[src/rtl/trdb_qual_tracker.sv]
// Qualification tracker: turns filter qualification edges and a retire-count resync timer
// into START/RESYNC/STOP packet requests. Resync logic is present only with TRDB_QUAL_RESYNC_EN.
module trdb_qual_tracker #(
  parameter int unsigned CNT_W = 16
) (
  input  logic             clk_i,
  input  logic             rst_ni,
  input  logic             nc_trace_qualified_i,
  input  logic             iretire_i,
  input  logic [CNT_W-1:0] resync_max_i,
  input  logic             pkt_ready_i,
  output logic             pkt_valid_o,
  output logic [1:0]       pkt_type_o,
  output logic             tracing_o
);

  localparam logic [2:0] StIdle       = 3'd0;
  localparam logic [2:0] StStartPend  = 3'd1;
  localparam logic [2:0] StTracing    = 3'd2;
  localparam logic [2:0] StResyncPend = 3'd3;
  localparam logic [2:0] StStopPend   = 3'd4;

  localparam logic [1:0] PktNone   = 2'd0;
  localparam logic [1:0] PktStart  = 2'd1;
  localparam logic [1:0] PktResync = 2'd2;
  localparam logic [1:0] PktStop   = 2'd3;

  logic [2:0] state_q, state_d;
  logic       stop_seen_q, stop_seen_d;

`ifdef TRDB_QUAL_RESYNC_EN
  logic [CNT_W-1:0] cnt_q, cnt_d;
  logic             resync_hit;

  // Compare one bit wider so cnt_q + 1 cannot wrap into a false match.
  assign resync_hit = (resync_max_i != '0) &&
                      (({1'b0, cnt_q} + {{CNT_W{1'b0}}, 1'b1}) == {1'b0, resync_max_i});
`else
  logic unused_resync_max;
  assign unused_resync_max = ^resync_max_i;
`endif

  always_comb begin
    state_d     = state_q;
    stop_seen_d = stop_seen_q;
`ifdef TRDB_QUAL_RESYNC_EN
    cnt_d       = cnt_q;
`endif
    case (state_q)
      StIdle: begin
        if (nc_trace_qualified_i && iretire_i) state_d = StStartPend;
      end
      StStartPend: begin
`ifdef TRDB_QUAL_RESYNC_EN
        cnt_d = '0;
`endif
        // A pending request is never withdrawn; a stop seen meanwhile follows it.
        if (pkt_ready_i) begin
          state_d     = stop_seen_q ? StStopPend : StTracing;
          stop_seen_d = 1'b0;
        end else if (!nc_trace_qualified_i) begin
          stop_seen_d = 1'b1;
        end
      end
      StTracing: begin
        if (!nc_trace_qualified_i) begin
          state_d = StStopPend;
        end else if (iretire_i) begin
`ifdef TRDB_QUAL_RESYNC_EN
          if (resync_hit) begin
            state_d = StResyncPend;
            cnt_d   = '0;
          end else begin
            cnt_d = cnt_q + {{(CNT_W-1){1'b0}}, 1'b1};
          end
`endif
        end
      end
`ifdef TRDB_QUAL_RESYNC_EN
      StResyncPend: begin
        cnt_d = '0;
        if (pkt_ready_i) begin
          state_d     = stop_seen_q ? StStopPend : StTracing;
          stop_seen_d = 1'b0;
        end else if (!nc_trace_qualified_i) begin
          stop_seen_d = 1'b1;
        end
      end
`endif
      StStopPend: begin
        if (pkt_ready_i) state_d = StIdle;
      end
      default: begin
        state_d     = StIdle;
        stop_seen_d = 1'b0;
      end
    endcase
  end

  always_ff @(posedge clk_i or negedge rst_ni) begin
    if (!rst_ni) begin
      state_q     <= StIdle;
      stop_seen_q <= 1'b0;
    end else begin
      state_q     <= state_d;
      stop_seen_q <= stop_seen_d;
    end
  end

`ifdef TRDB_QUAL_RESYNC_EN
  always_ff @(posedge clk_i or negedge rst_ni) begin
    if (!rst_ni) begin
      cnt_q <= '0;
    end else begin
      cnt_q <= cnt_d;
    end
  end
`endif

  always_comb begin
    pkt_valid_o = 1'b0;
    pkt_type_o  = PktNone;
    tracing_o   = 1'b0;
    case (state_q)
      StStartPend: begin
        pkt_valid_o = 1'b1;
        pkt_type_o  = PktStart;
        tracing_o   = 1'b1;
      end
      StTracing: begin
        tracing_o = 1'b1;
      end
      StResyncPend: begin
        pkt_valid_o = 1'b1;
        pkt_type_o  = PktResync;
        tracing_o   = 1'b1;
      end
      StStopPend: begin
        pkt_valid_o = 1'b1;
        pkt_type_o  = PktStop;
      end
      default: ;
    endcase
  end

endmodule

[config.mk]
export PLATFORM = ihp-sg13g2
export DESIGN_NAME = trdb_qual_tracker
export DESIGN_NICKNAME = d
export VERILOG_FILES = /design/src/rtl/trdb_qual_tracker.sv
export SDC_FILE = /design/constraint.sdc
export NUM_CORES = 1
export LEC_CHECK = 0
export BUFFER_PORTS_ARGS = -buffer_cell sg13g2_buf_2
export CORE_AREA = 18 18 81 84
export CTS_CLUSTER_SIZE = 6
export DETAILED_ROUTE_END_ITERATION = 12
export DIE_AREA = 0 0 99 102
export SETUP_SLACK_MARGIN = 0.3
export SLEW_MARGIN = 20
export SYNTH_ARGS = -nofsm -noshare
export SYNTH_HDL_FRONTEND = slang
export SYNTH_SLANG_ARGS = --single-unit
[constraint.sdc]
create_clock -name clk_i -period 0.9 [get_ports clk_i]
set_input_delay 0 -clock clk_i [delete_from_list [all_inputs] [get_ports clk_i]]
set_output_delay 0 -clock clk_i [all_outputs]
set_load 0.05 [all_outputs]
# --- Word level (Yosys, flattened, before mapping) ---
# Index checks and enable logic that the tools add are counted.
word_totals:
  register_bits: 4
  output_inout_bits: 4
  wordCells: 31
op_classes:
  n_eq_ne: 9
  muxes: 12
  n_bitwise: 1
  reduce_logical: 7
ops:
  columns: ["op", "n"]
  rows:
  - ["$mux W3", 5]
  - ["$pmux W3 S4", 1]
  - ["$reduce_or A3 Y1", 3]
  - ["$ne A2 B2 Y1 const B", 4]
  - ["$eq A3 B2 Y1 const B", 2]
  - ["$pmux W2 S3", 1]
  - ["$mux W1", 4]
  - ["$reduce_and A4 Y1", 1]
  - ["$eq A3 B1 Y1 const B", 1]
  - ["$eq A3 B3 Y1 const B", 1]
  - ["$logic_not A3 Y1", 1]
  - ["$ne A3 B3 Y1 const B", 1]
  - ["$pmux W1 S2", 1]
  - ["$reduce_and A2 Y1", 1]
  - ["$logic_and A1 B1 Y1", 1]
  - ["$not A1 Y1", 1]

# --- Longest topological paths before layout ---
# Gate-level depths: netlist of the first run.
logic_depth:
  depth_word: 4
  mapped_depth: 4
  ltp_nobuf: 3

# --- Least setup slack after synthesis of the first run ---
# Ideal clock, no wire load.
synth_timing:
  kind: "reg-to-output"
  startpoint: "register state_q[0]"
  endpoint: "output pkt_type_o[1]"
  arrival_time_ns: 0.782
  setup_slack_ns: 0.118
  path_stages_with_launch: 4
  n_path_buf: 1
  path_cell_list: "dfrbpq_1 -> buf_16 -> nand2b_1 -> o21ai_1"
synth_via:
  elab_chain_len: 2
  word_cells_on_any_way: 4
synth_rtl:
  columns: ["item", "line_no", "source"]
  rows:
  - ["start: declaration", "28", "logic [2:0] state_q, state_d;"]
  - ["start signal: assignment", "102", "state_q <= StIdle;"]
  - ["start signal: assignment", "105", "state_q <= state_d;"]
  - ["$eq A3 B3 Y1 (tied with other cells)", "124", "case (state_q)"]
  - ["$pmux W2 S3 *", "124", null]
  - ["end: declaration", "13", "output logic [1:0] pkt_type_o,"]
# Every way passes the cells marked *; elsewhere a longest branch is shown, timed or not.

# --- Final worst setup path of the first run ---
layout_timing:
  startpoint: "register state_q[2]"
  endpoint: "output pkt_type_o[0]"
# The elaborated chain is that of the path after synthesis.

==> results.py, run 1 <==
metrics = {
    "outcome": {
        "status": "completed",
    },
    "floorplanning": {
        "initial_core_util": 0.143,
        "num_io_pins": 25,
        "dieHeight_microns": 102,
        "core_sq_mm": 0.00401,
        "die_x_microns": 99,
        "fp.dieArea_sq_mm": 0.0101,
        "num_rows": 17,
        "taps": 0,
    },
    "global_routing": {
        "grt_pass1_vias": 324,
        "grt_max_degree": 7,
        "overflow": 0,
        "antenna_found_initial": 0,
        "grt_pass1_wl_mm": 2.00,
        "grt_util_all_layers": 0.0203,
    },
    "clocking": {
        "cts_hold_buf": 0,
        "root_buffer": "buf_2",
        "h-tree-depth": 1,
        "clock-sinks": 4,
        "numCtsBuffers": 3,
        "clkTransAtPathRegs_ps": 30,
        "tritoncts": "done",
        "clk_path_buf_depth": 2,
        "clk_latency_ps": 140,
    },
    "place": {
        "hpwl_microns": 840,
        "port_buffers": 8,
        "gp_congestion": 0.508,
    },
    "synth": {
        "yosysWarningCount": 1,
        "ys_ff_latch": 4,
        "syn_area_per_cell_sq_um": 15.9,
        "syn_area_sq_um": 573,
        "synth-seq-area-share": 0.342,
        "synthesis.nets": 57,
        "syn_inst": 36,
        "synthDistinctLibCells": 16,
    },
    "worst_hold_path": {
        "hp-class": "in -> reg",
    },
    "drt": {
        "postRouteAntennaNets": 0,
        "drt-pass1-iter-count": 4,
        "wl_mm": 1.22,
        "vias": 304,
        "drc": 0,
        "wl_per_cell_microns": 21.0,
        "via_per_inst": 5.24,
        "drt_iter0_drc": 15,
    },
    "final_layout": {
        "final_nets": 81,
        "layout_commonest_cell": "buf_2",
        "final_cell_mix": "buf_2, buf_1, buf_8",
        "area_growth_pct": 36.1,
        "fillers": 306,
        "drive_gt1_frac": 0.483,
        "num_antenna_cells": 0,
    },
    "sta": {
        "tightest_slew_ps": 107,
        "setup_viol": 0,
        "max_freq_mhz": 1270,
        "maxSlewViolCount": 0,
        "tns_ps": 0,
        "finalCriticalPeriod_ps": 790,
        "finalClockSkew_ps": 2.08,
        "drv_fanout": 0,
        "slew_headroom": 0.957,
        "final_hold_viol_count": 0,
        "grt_setup_unrepaired": "yes",
        "period_share": 0.878,
    },
    "worst_setup_path": {
        "worstPathMaxFanout": 4,
        "path_buf_inv": 3,
        "crit_chain": "buf_8 > nand2b_1 > buf_1 > a21oi_2 > buf_8",
        "critPathKind": "reg -> out",
        "cp_slowest_stage_delay_ps": 190,
        "worstSetupStartpointType": "register",
        "arrival_ps": 790,
        "critical_path.most_common_cell": "buf_8",
        "worst_path_max_delay_cell": "dfrbpq_2",
        "crit_family": "buffers and inverters",
        "cp.required_ps": 900,
        "cp-end-kind": "output port",
    },
    "flow_run": {
        "cap_violations": 0,
    },
}
## metal layers
metal	vias to the layer above	wire length, microns	share of wire	global-route usage
Metal5	-	0	0	0
Metal4	0	18	0.015	0
Metal2	131	629	0.52	0.0512
Metal1	168	-	-	-
Metal3	5	571	0.47	0.0320
## sequential cells by signal, indices dropped and copies added, names as in the netlist
register	cells
stop_seen_q	1
state_q	3
## kinds of logic (layout without fill, tap and decap cells)
group	Yosys count	in the layout	share of synthesized area
buffers and inverters	5	27	0.218
DFF	4	4	0.342
AOI/OAI and AO/OA	9	9	0.152
and+or+nand+nor	18	18	0.288
## metrics by stage
| step | hold WS (ps) | instances | util | instance area (sq um) | setup slack (ps) |
|---|---|---|---|---|---|
| 4_1_cts | 40.3 | 55 | 0.187 | 749 | 118 |
| 3_3_place_gp | 177 | 46 | 0.143 | 573 | 209 |
| 2_1_floorplan | 80.9 | 36 | - | 577 | 123 |
| 6_report | 45.3 | 58 | 0.195 | 780 | 110 |
| 5_1_grt | 50.3 | 58 | 0.195 | 780 | 57.7 |
| 3_5_place_dp | 183 | 46 | 0.143 | 573 | 174 |
## area by class of cell
cell class | count | area, sq um | share of cell area
multi-input cells | 27 | 272 | 0.349
repair buffers | 22 | 269 | 0.344
flip-flops and latches | 4 | 201 | 0.258
clock buffers | 3 | 27.2 | 0.0349
inverters | 2 | 10.9 | 0.0140
## cells in the mapped netlist (all sizes together)
library cell  instances  share of area
a21oi                 2          0.032
o21ai                 4          0.063
nand2b                2          0.032
inv                   2          0.019
dfrbpq                4           0.34
and2                  1          0.016
nor3                  2          0.032
nand2                 3          0.038
nor2                  4          0.057
buf                   3           0.20
nand3b                1          0.022
a22oi                 3          0.057
nor2b                 5          0.092
## timing repair
| item | in CTS | in global routing |
|---|---|---|
| resized for setup | 18 | 3 |
| endpoints found under the setup margin | 7 | 8 |
| gates cloned | 0 | 0 |
| pin swaps | 4 | 5 |
| endpoints found under the hold margin | 0 | 0 |
| setup buffers | 6 | 3 |
## worst register-to-register path, stage delays in order (launching register included)
cell      delay (ps)
dfrbpq_2         200
buf_1             70
buf_4            100
nor2b_1          110
a22oi_1           70
o21ai_1          100
## path summary, 6_finish.rpt
check / start / to / slack (ps) / cells after the start
min in group asynchronous: rst_ni / state_q[2] / 60 / 1
min reg2reg: stop_seen_q / stop_seen_q / 310 / 2
max reg2reg: state_q[0] / state_q[2] / 130 / 5
max in group asynchronous: rst_ni / stop_seen_q / 820 / 1
min: pkt_ready_i / stop_seen_q / 50 / 2
max: state_q[2] / pkt_type_o[0] / 110 / 5
Power of run 1 is not shown: default switching activity piles up to over one toggle a cycle in this logic, so the estimate is an artifact.
==> run 2, diff against run 1 <==
--- a/config.mk
+++ b/config.mk
@@ -5,12 +5,14 @@
 export SDC_FILE = /design/constraint.sdc
 export NUM_CORES = 1
 export LEC_CHECK = 0
+export ABC_AREA = 1
 export BUFFER_PORTS_ARGS = -buffer_cell sg13g2_buf_2
-export CORE_AREA = 18 18 81 84
+export CORE_AREA = 24 24 87 90
 export CTS_CLUSTER_SIZE = 6
 export DETAILED_ROUTE_END_ITERATION = 12
-export DIE_AREA = 0 0 99 102
+export DIE_AREA = 0 0 111 114
 export SETUP_SLACK_MARGIN = 0.3
+export SKIP_CTS_REPAIR_TIMING = 1
 export SLEW_MARGIN = 20
 export SYNTH_ARGS = -nofsm -noshare
 export SYNTH_HDL_FRONTEND = slang
==> run 2 against run 1 <==
Via count increased by 3.3%; critical path depth rose by 2; count of clock-buffer cells in the layout increased by 1; worst hold slack improved by 10 ps; sequential share of layout area is 0.18 points higher; synthesized area is 9.2% lower; critical endpoint is now state_q[2]; largest cell class unchanged; highest routed layer is now Metal3.
==> results.py, run 2 <==
metrics = {
    "outcome": {
        "status": "completed",
    },
    "drt": {
        "postRouteAntennaNets": 0,
        "drc": 0,
        "vias": 314,
        "drt_iter0_drc": 22,
        "wl_mm": 1.31,
        "wl_per_cell_microns": 20.2,
        "drt-pass1-iter-count": 2,
        "via_per_inst": 4.83,
    },
    "clocking": {
        "clock-sinks": 4,
        "h-tree-depth": 1,
        "clk_latency_ps": 140,
        "clk_path_buf_depth": 2,
        "numCtsBuffers": 3,
        "clkTransAtPathRegs_ps": 30,
        "root_buffer": "buf_2",
        "tritoncts": "done",
    },
    "worst_setup_path": {
        "crit_chain": "inv_2 > nand2_2 > nor3_2 > nor2_2 > nand2_2 > nand2_2 > nand2_1",
        "critical_path.most_common_cell": "nand2_2",
        "crit_family": "simple AND/OR/NAND/NOR gates",
        "arrival_ps": 790,
        "critPathKind": "reg -> reg",
        "path_buf_inv": 1,
        "worst_path_max_delay_cell": "dfrbpq_2",
        "cp_slowest_stage_delay_ps": 210,
        "worstSetupStartpointType": "register",
        "worstPathMaxFanout": 5,
        "cp.required_ps": 920,
        "cp-end-kind": "register",
    },
    "synth": {
        "synthesis.nets": 63,
        "synth_comb_area_leader": "simple AND/OR/NAND/NOR gates",
        "yosys.cell_count.top_type": "nand2_1",
        "synthDistinctLibCells": 13,
        "synth.area.mux_share": 0,
        "ys_ff_latch": 4,
        "synth_ff_type": "dfrbpq_1",
        "synth_area_leaders": "dfrbpq_1, nand2_2, nand2_1",
        "synth-simple-area-share": 0.460,
        "syn_area_per_cell_sq_um": 12.4,
        "syn_area_sq_um": 521,
        "synth_commonest_cells": "nand2_1, inv_1, nand2_2, nand3_1, dfrbpq_1",
        "synth_compound_gate_area_share": 0.0871,
        "synth-seq-area-share": 0.376,
        "synth_xor_xnor_area_share": 0,
        "post-synth-top-area-fraction": 0.376,
        "syn_inst": 42,
        "synth_largest_area_cell": "dfrbpq_1",
        "yosysWarningCount": 1,
    },
    "global_routing": {
        "grt_pass1_wl_mm": 1.71,
        "grt_pass1_vias": 291,
        "overflow": 0,
        "grt_max_degree": 8,
        "antenna_found_initial": 0,
        "grt_util_all_layers": 0.0130,
    },
    "sta": {
        "max_freq_mhz": 1290,
        "setup_viol": 0,
        "grt_setup_unrepaired": "yes",
        "period_share": 0.861,
        "slew_headroom": 0.961,
        "drv_fanout": 0,
        "finalClockSkew_ps": 0.625,
        "tightest_slew_ps": 97.6,
        "tns_ps": 0,
        "maxSlewViolCount": 0,
        "final_hold_viol_count": 0,
        "finalCriticalPeriod_ps": 775,
    },
    "worst_hold_path": {
        "hp-class": "in -> async",
    },
    "final_layout": {
        "area_growth_pct": 48.8,
        "num_antenna_cells": 0,
        "multi_input_area_sq_um": 299,
        "largest_reg_flops": 3,
        "final_cell_mix": "buf_2, nand2_2, buf_1",
        "final_nets": 87,
        "seq_area_sq_um": 201,
        "top_register": "state_q",
        "layout_commonest_cell": "buf_2",
        "fillers": 297,
        "reg_top3": "state_q: 3 flops, stop_seen_q: 1 flops",
        "drive_gt1_frac": 0.492,
    },
    "place": {
        "hpwl_microns": 916,
        "gp_congestion": 0.498,
        "port_buffers": 8,
    },
    "floorplanning": {
        "num_rows": 16,
        "fp.dieArea_sq_mm": 0.0127,
        "die_x_microns": 111,
        "num_io_pins": 25,
        "initial_core_util": 0.137,
        "core_sq_mm": 0.00380,
        "taps": 0,
        "dieHeight_microns": 114,
    },
    "flow_run": {
        "cap_violations": 0,
    },
}
-- run 2: logic make-up (layout without fill, tap and decap cells) --
kind of cell,Yosys count,in the layout
AO/OA/AOI/OAI,5,5
AND/OR/NAND/NOR,26,26
flip-flops,4,4
buffers and inverters,7,30
-- run 2: worst paths after layout --
| check | from | to | slack [ps] | cells past startpoint |
|---|---|---|---|---|
| worst min-delay path | rst_ni | state_q[1] | 60 | 1 |
| worst max-delay path | state_q[2] | state_q[2] | 130 | 7 |
| max in group asynchronous | rst_ni | stop_seen_q | 820 | 1 |
| worst max register to register | state_q[2] | state_q[2] | 130 | 7 |
| min in group clk_i | pkt_ready_i | state_q[0] | 80 | 4 |
| worst min register to register | stop_seen_q | stop_seen_q | 320 | 2 |
-- run 2: metrics by stage --
stage | utilization | worst slack, ps | cells | instance area (sq um) | hold WS, ps
floorplan | - | 108 | 42 | 526 | 97.0
global placement | 0.157 | 158 | 50 | 599 | 197
finish | 0.204 | 125 | 65 | 775 | 55.4
CTS | 0.167 | 107 | 54 | 633 | 52.9
detailed placement | 0.157 | 132 | 50 | 599 | 200
global route | 0.204 | 65.9 | 65 | 775 | 47.3
-- run 2: metal layers --
layer	track usage	vias to the layer above	routed length [microns]	share of wire
Metal1	-	179	-	-
Metal4	0	0	0	0
Metal2	0.0328	135	773	0.59
Metal3	0.0207	0	537	0.41
Metal5	0	-	0	0
-- run 2: worst reg2reg max path, stage by stage, from the launching register on --
cell      delay, ps
dfrbpq_2        210
inv_2            60
nand2_2          60
nor3_2          120
nor2_2           80
nand2_2          40
nand2_2          40
nand2_1          40
-- run 2: cell type report --
cell class / count / share of cell area
sequential: 4 / 0.260
inverter: 7 / 0.0515
timing repair buffer: 19 / 0.258
clock buffer: 4 / 0.0445
multi-input combinational: 31 / 0.386
Power of run 2 is left out for the same reason.
==> run 3, diff against run 2 <==
--- a/config.mk
+++ b/config.mk
@@ -11,6 +11,7 @@
 export CTS_CLUSTER_SIZE = 6
 export DETAILED_ROUTE_END_ITERATION = 12
 export DIE_AREA = 0 0 111 114
+export MAX_ROUTING_LAYER = Metal4
 export SETUP_SLACK_MARGIN = 0.3
 export SKIP_CTS_REPAIR_TIMING = 1
 export SLEW_MARGIN = 20
==> constraint.sdc (replaced) <==
create_clock -name clk_i -period 1 [get_ports clk_i]
set_input_delay 0 -clock clk_i [delete_from_list [all_inputs] [get_ports clk_i]]
set_output_delay 0 -clock clk_i [all_outputs]
set_load 0.05 [all_outputs]
==> run 3 against run 2 <==
Cell count shrank 1.5%; non-clock buffer count shrank 1; sequential cell count did not move; setup slack improved by 110 ps; worst hold slack gained 3.5 ps; die area unchanged; critical endpoint unchanged.
==> results.py, run 3 (same netlist as run 2, synthesis figures left out) <==
metrics = {
    "place": {
        "hpwl_microns": 912,
        "port_buffers": 8,
        "gp_congestion": 0.601,
        "place_ws_ps": 237,
    },
    "worst_setup_path": {
        "cp-end-kind": "register",
        "arrival_ps": 780,
        "r2r_cells": 7,
        "critPathKind": "reg -> reg",
        "worstSetupStartpointType": "register",
        "cp.required_ps": 1020,
        "worstPathMaxFanout": 6,
        "reg2reg_slack_ps": 240,
    },
    "sta": {
        "setup_slack_ps": 238,
        "drv_fanout": 0,
        "max_freq_mhz": 1310,
        "final_hold_viol_count": 0,
        "finalCriticalPeriod_ps": 762,
        "finalClockSkew_ps": 4.92,
        "grt_setup_unrepaired": "yes",
        "period_share": 0.762,
        "tightest_slew_ps": 117,
        "maxSlewViolCount": 0,
        "tns_ps": 0,
        "setup_viol": 0,
        "slew_headroom": 0.953,
    },
    "global_routing": {
        "grt_max_degree": 8,
        "grt_pass1_wl_mm": 1.63,
        "grt_util_all_layers": 0.0179,
        "overflow": 0,
        "grt_pass1_vias": 274,
        "antenna_found_initial": 0,
    },
    "floorplanning": {
        "die_x_microns": 111,
        "taps": 0,
        "num_rows": 16,
        "initial_core_util": 0.137,
        "dieHeight_microns": 114,
        "core_sq_mm": 0.00380,
        "num_io_pins": 25,
        "fp.dieArea_sq_mm": 0.0127,
    },
    "final_layout": {
        "seq_area_sq_um": 201,
        "largest_reg_flops": 3,
        "final_nets": 86,
        "final_cell_mix": "buf_2, nand2_2, buf_1",
        "drive_gt1_frac": 0.531,
        "area_growth_pct": 46.7,
        "multi_input_area_sq_um": 312,
        "top_register": "state_q",
        "layout_commonest_cell": "buf_2",
        "fillers": 291,
        "reg_top3": "state_q: 3 flops, stop_seen_q: 1 flops",
        "num_antenna_cells": 0,
    },
    "drt": {
        "postRouteAntennaNets": 0,
        "vias": 304,
        "wl_per_cell_microns": 19.7,
        "via_per_inst": 4.75,
        "drt_iter0_drc": 28,
        "drt-pass1-iter-count": 3,
        "drc": 0,
        "wl_mm": 1.26,
    },
    "clocking": {
        "clk_latency_ps": 140,
        "clk_path_buf_depth": 2,
        "clock-sinks": 4,
        "tritoncts": "done",
        "root_buffer": "buf_2",
        "clkTransAtPathRegs_ps": 30,
        "numCtsBuffers": 3,
        "h-tree-depth": 1,
    },
    "worst_hold_path": {
        "hp-class": "in -> async",
    },
    "outcome": {
        "status": "completed",
    },
    "flow_run": {
        "cap_violations": 0,
    },
}
==> run 3: path summary, 6_finish.rpt <==
| kind | startpoint | endpoint |
|---|---|---|
| worst max-delay path | state_q[0] | state_q[2] |
| worst min-delay path | rst_ni | state_q[0] |
| worst max register to register | state_q[0] | state_q[2] |
| worst min register to register | stop_seen_q | stop_seen_q |
| max in group asynchronous | rst_ni | state_q[2] |
| min in group clk_i | pkt_ready_i | state_q[0] |
==> run 3: cell type report <==
type	count	area share
inverters	7	0.0546
flip-flops and latches	4	0.264
repair buffers	18	0.228
clock buffers	4	0.0451
multi-input cells	31	0.409
==> run 3: per-stage QoR <==
step / instance area [sq um] / cells / hold slack (ps) / utilization
2_1_floorplan: 526 / 42 / 97.0 / -
4_1_cts: 633 / 54 / 58.1 / 0.167
3_3_place_gp: 599 / 50 / 197 / 0.157
5_1_grt: 764 / 64 / 56.1 / 0.201
6_report: 764 / 64 / 58.9 / 0.201
3_5_place_dp: 599 / 50 / 205 / 0.157
==> run 3: worst max-delay path, stage by stage (launching register included) <==
cell and delay, ps:
dfrbpq_2 210, nor2_2 100, nand2_2 90, nand2_2 50, nand2_2 70, nand2_2 50, nand2_2 50, nand2_2 30
==> run 3: per-layer routing <==
| metal | wire length, microns | track usage | vias to the layer above |
|---|---|---|---|
| Metal1 | - | - | 177 |
| Metal2 | 708 | 0.0301 | 125 |
| Metal3 | 550 | 0.0222 | 2 |
| Metal4 | 1 | 0 | 0 |
| Metal5 | 0 | - | - |
Power of run 3 is left out for the same reason.
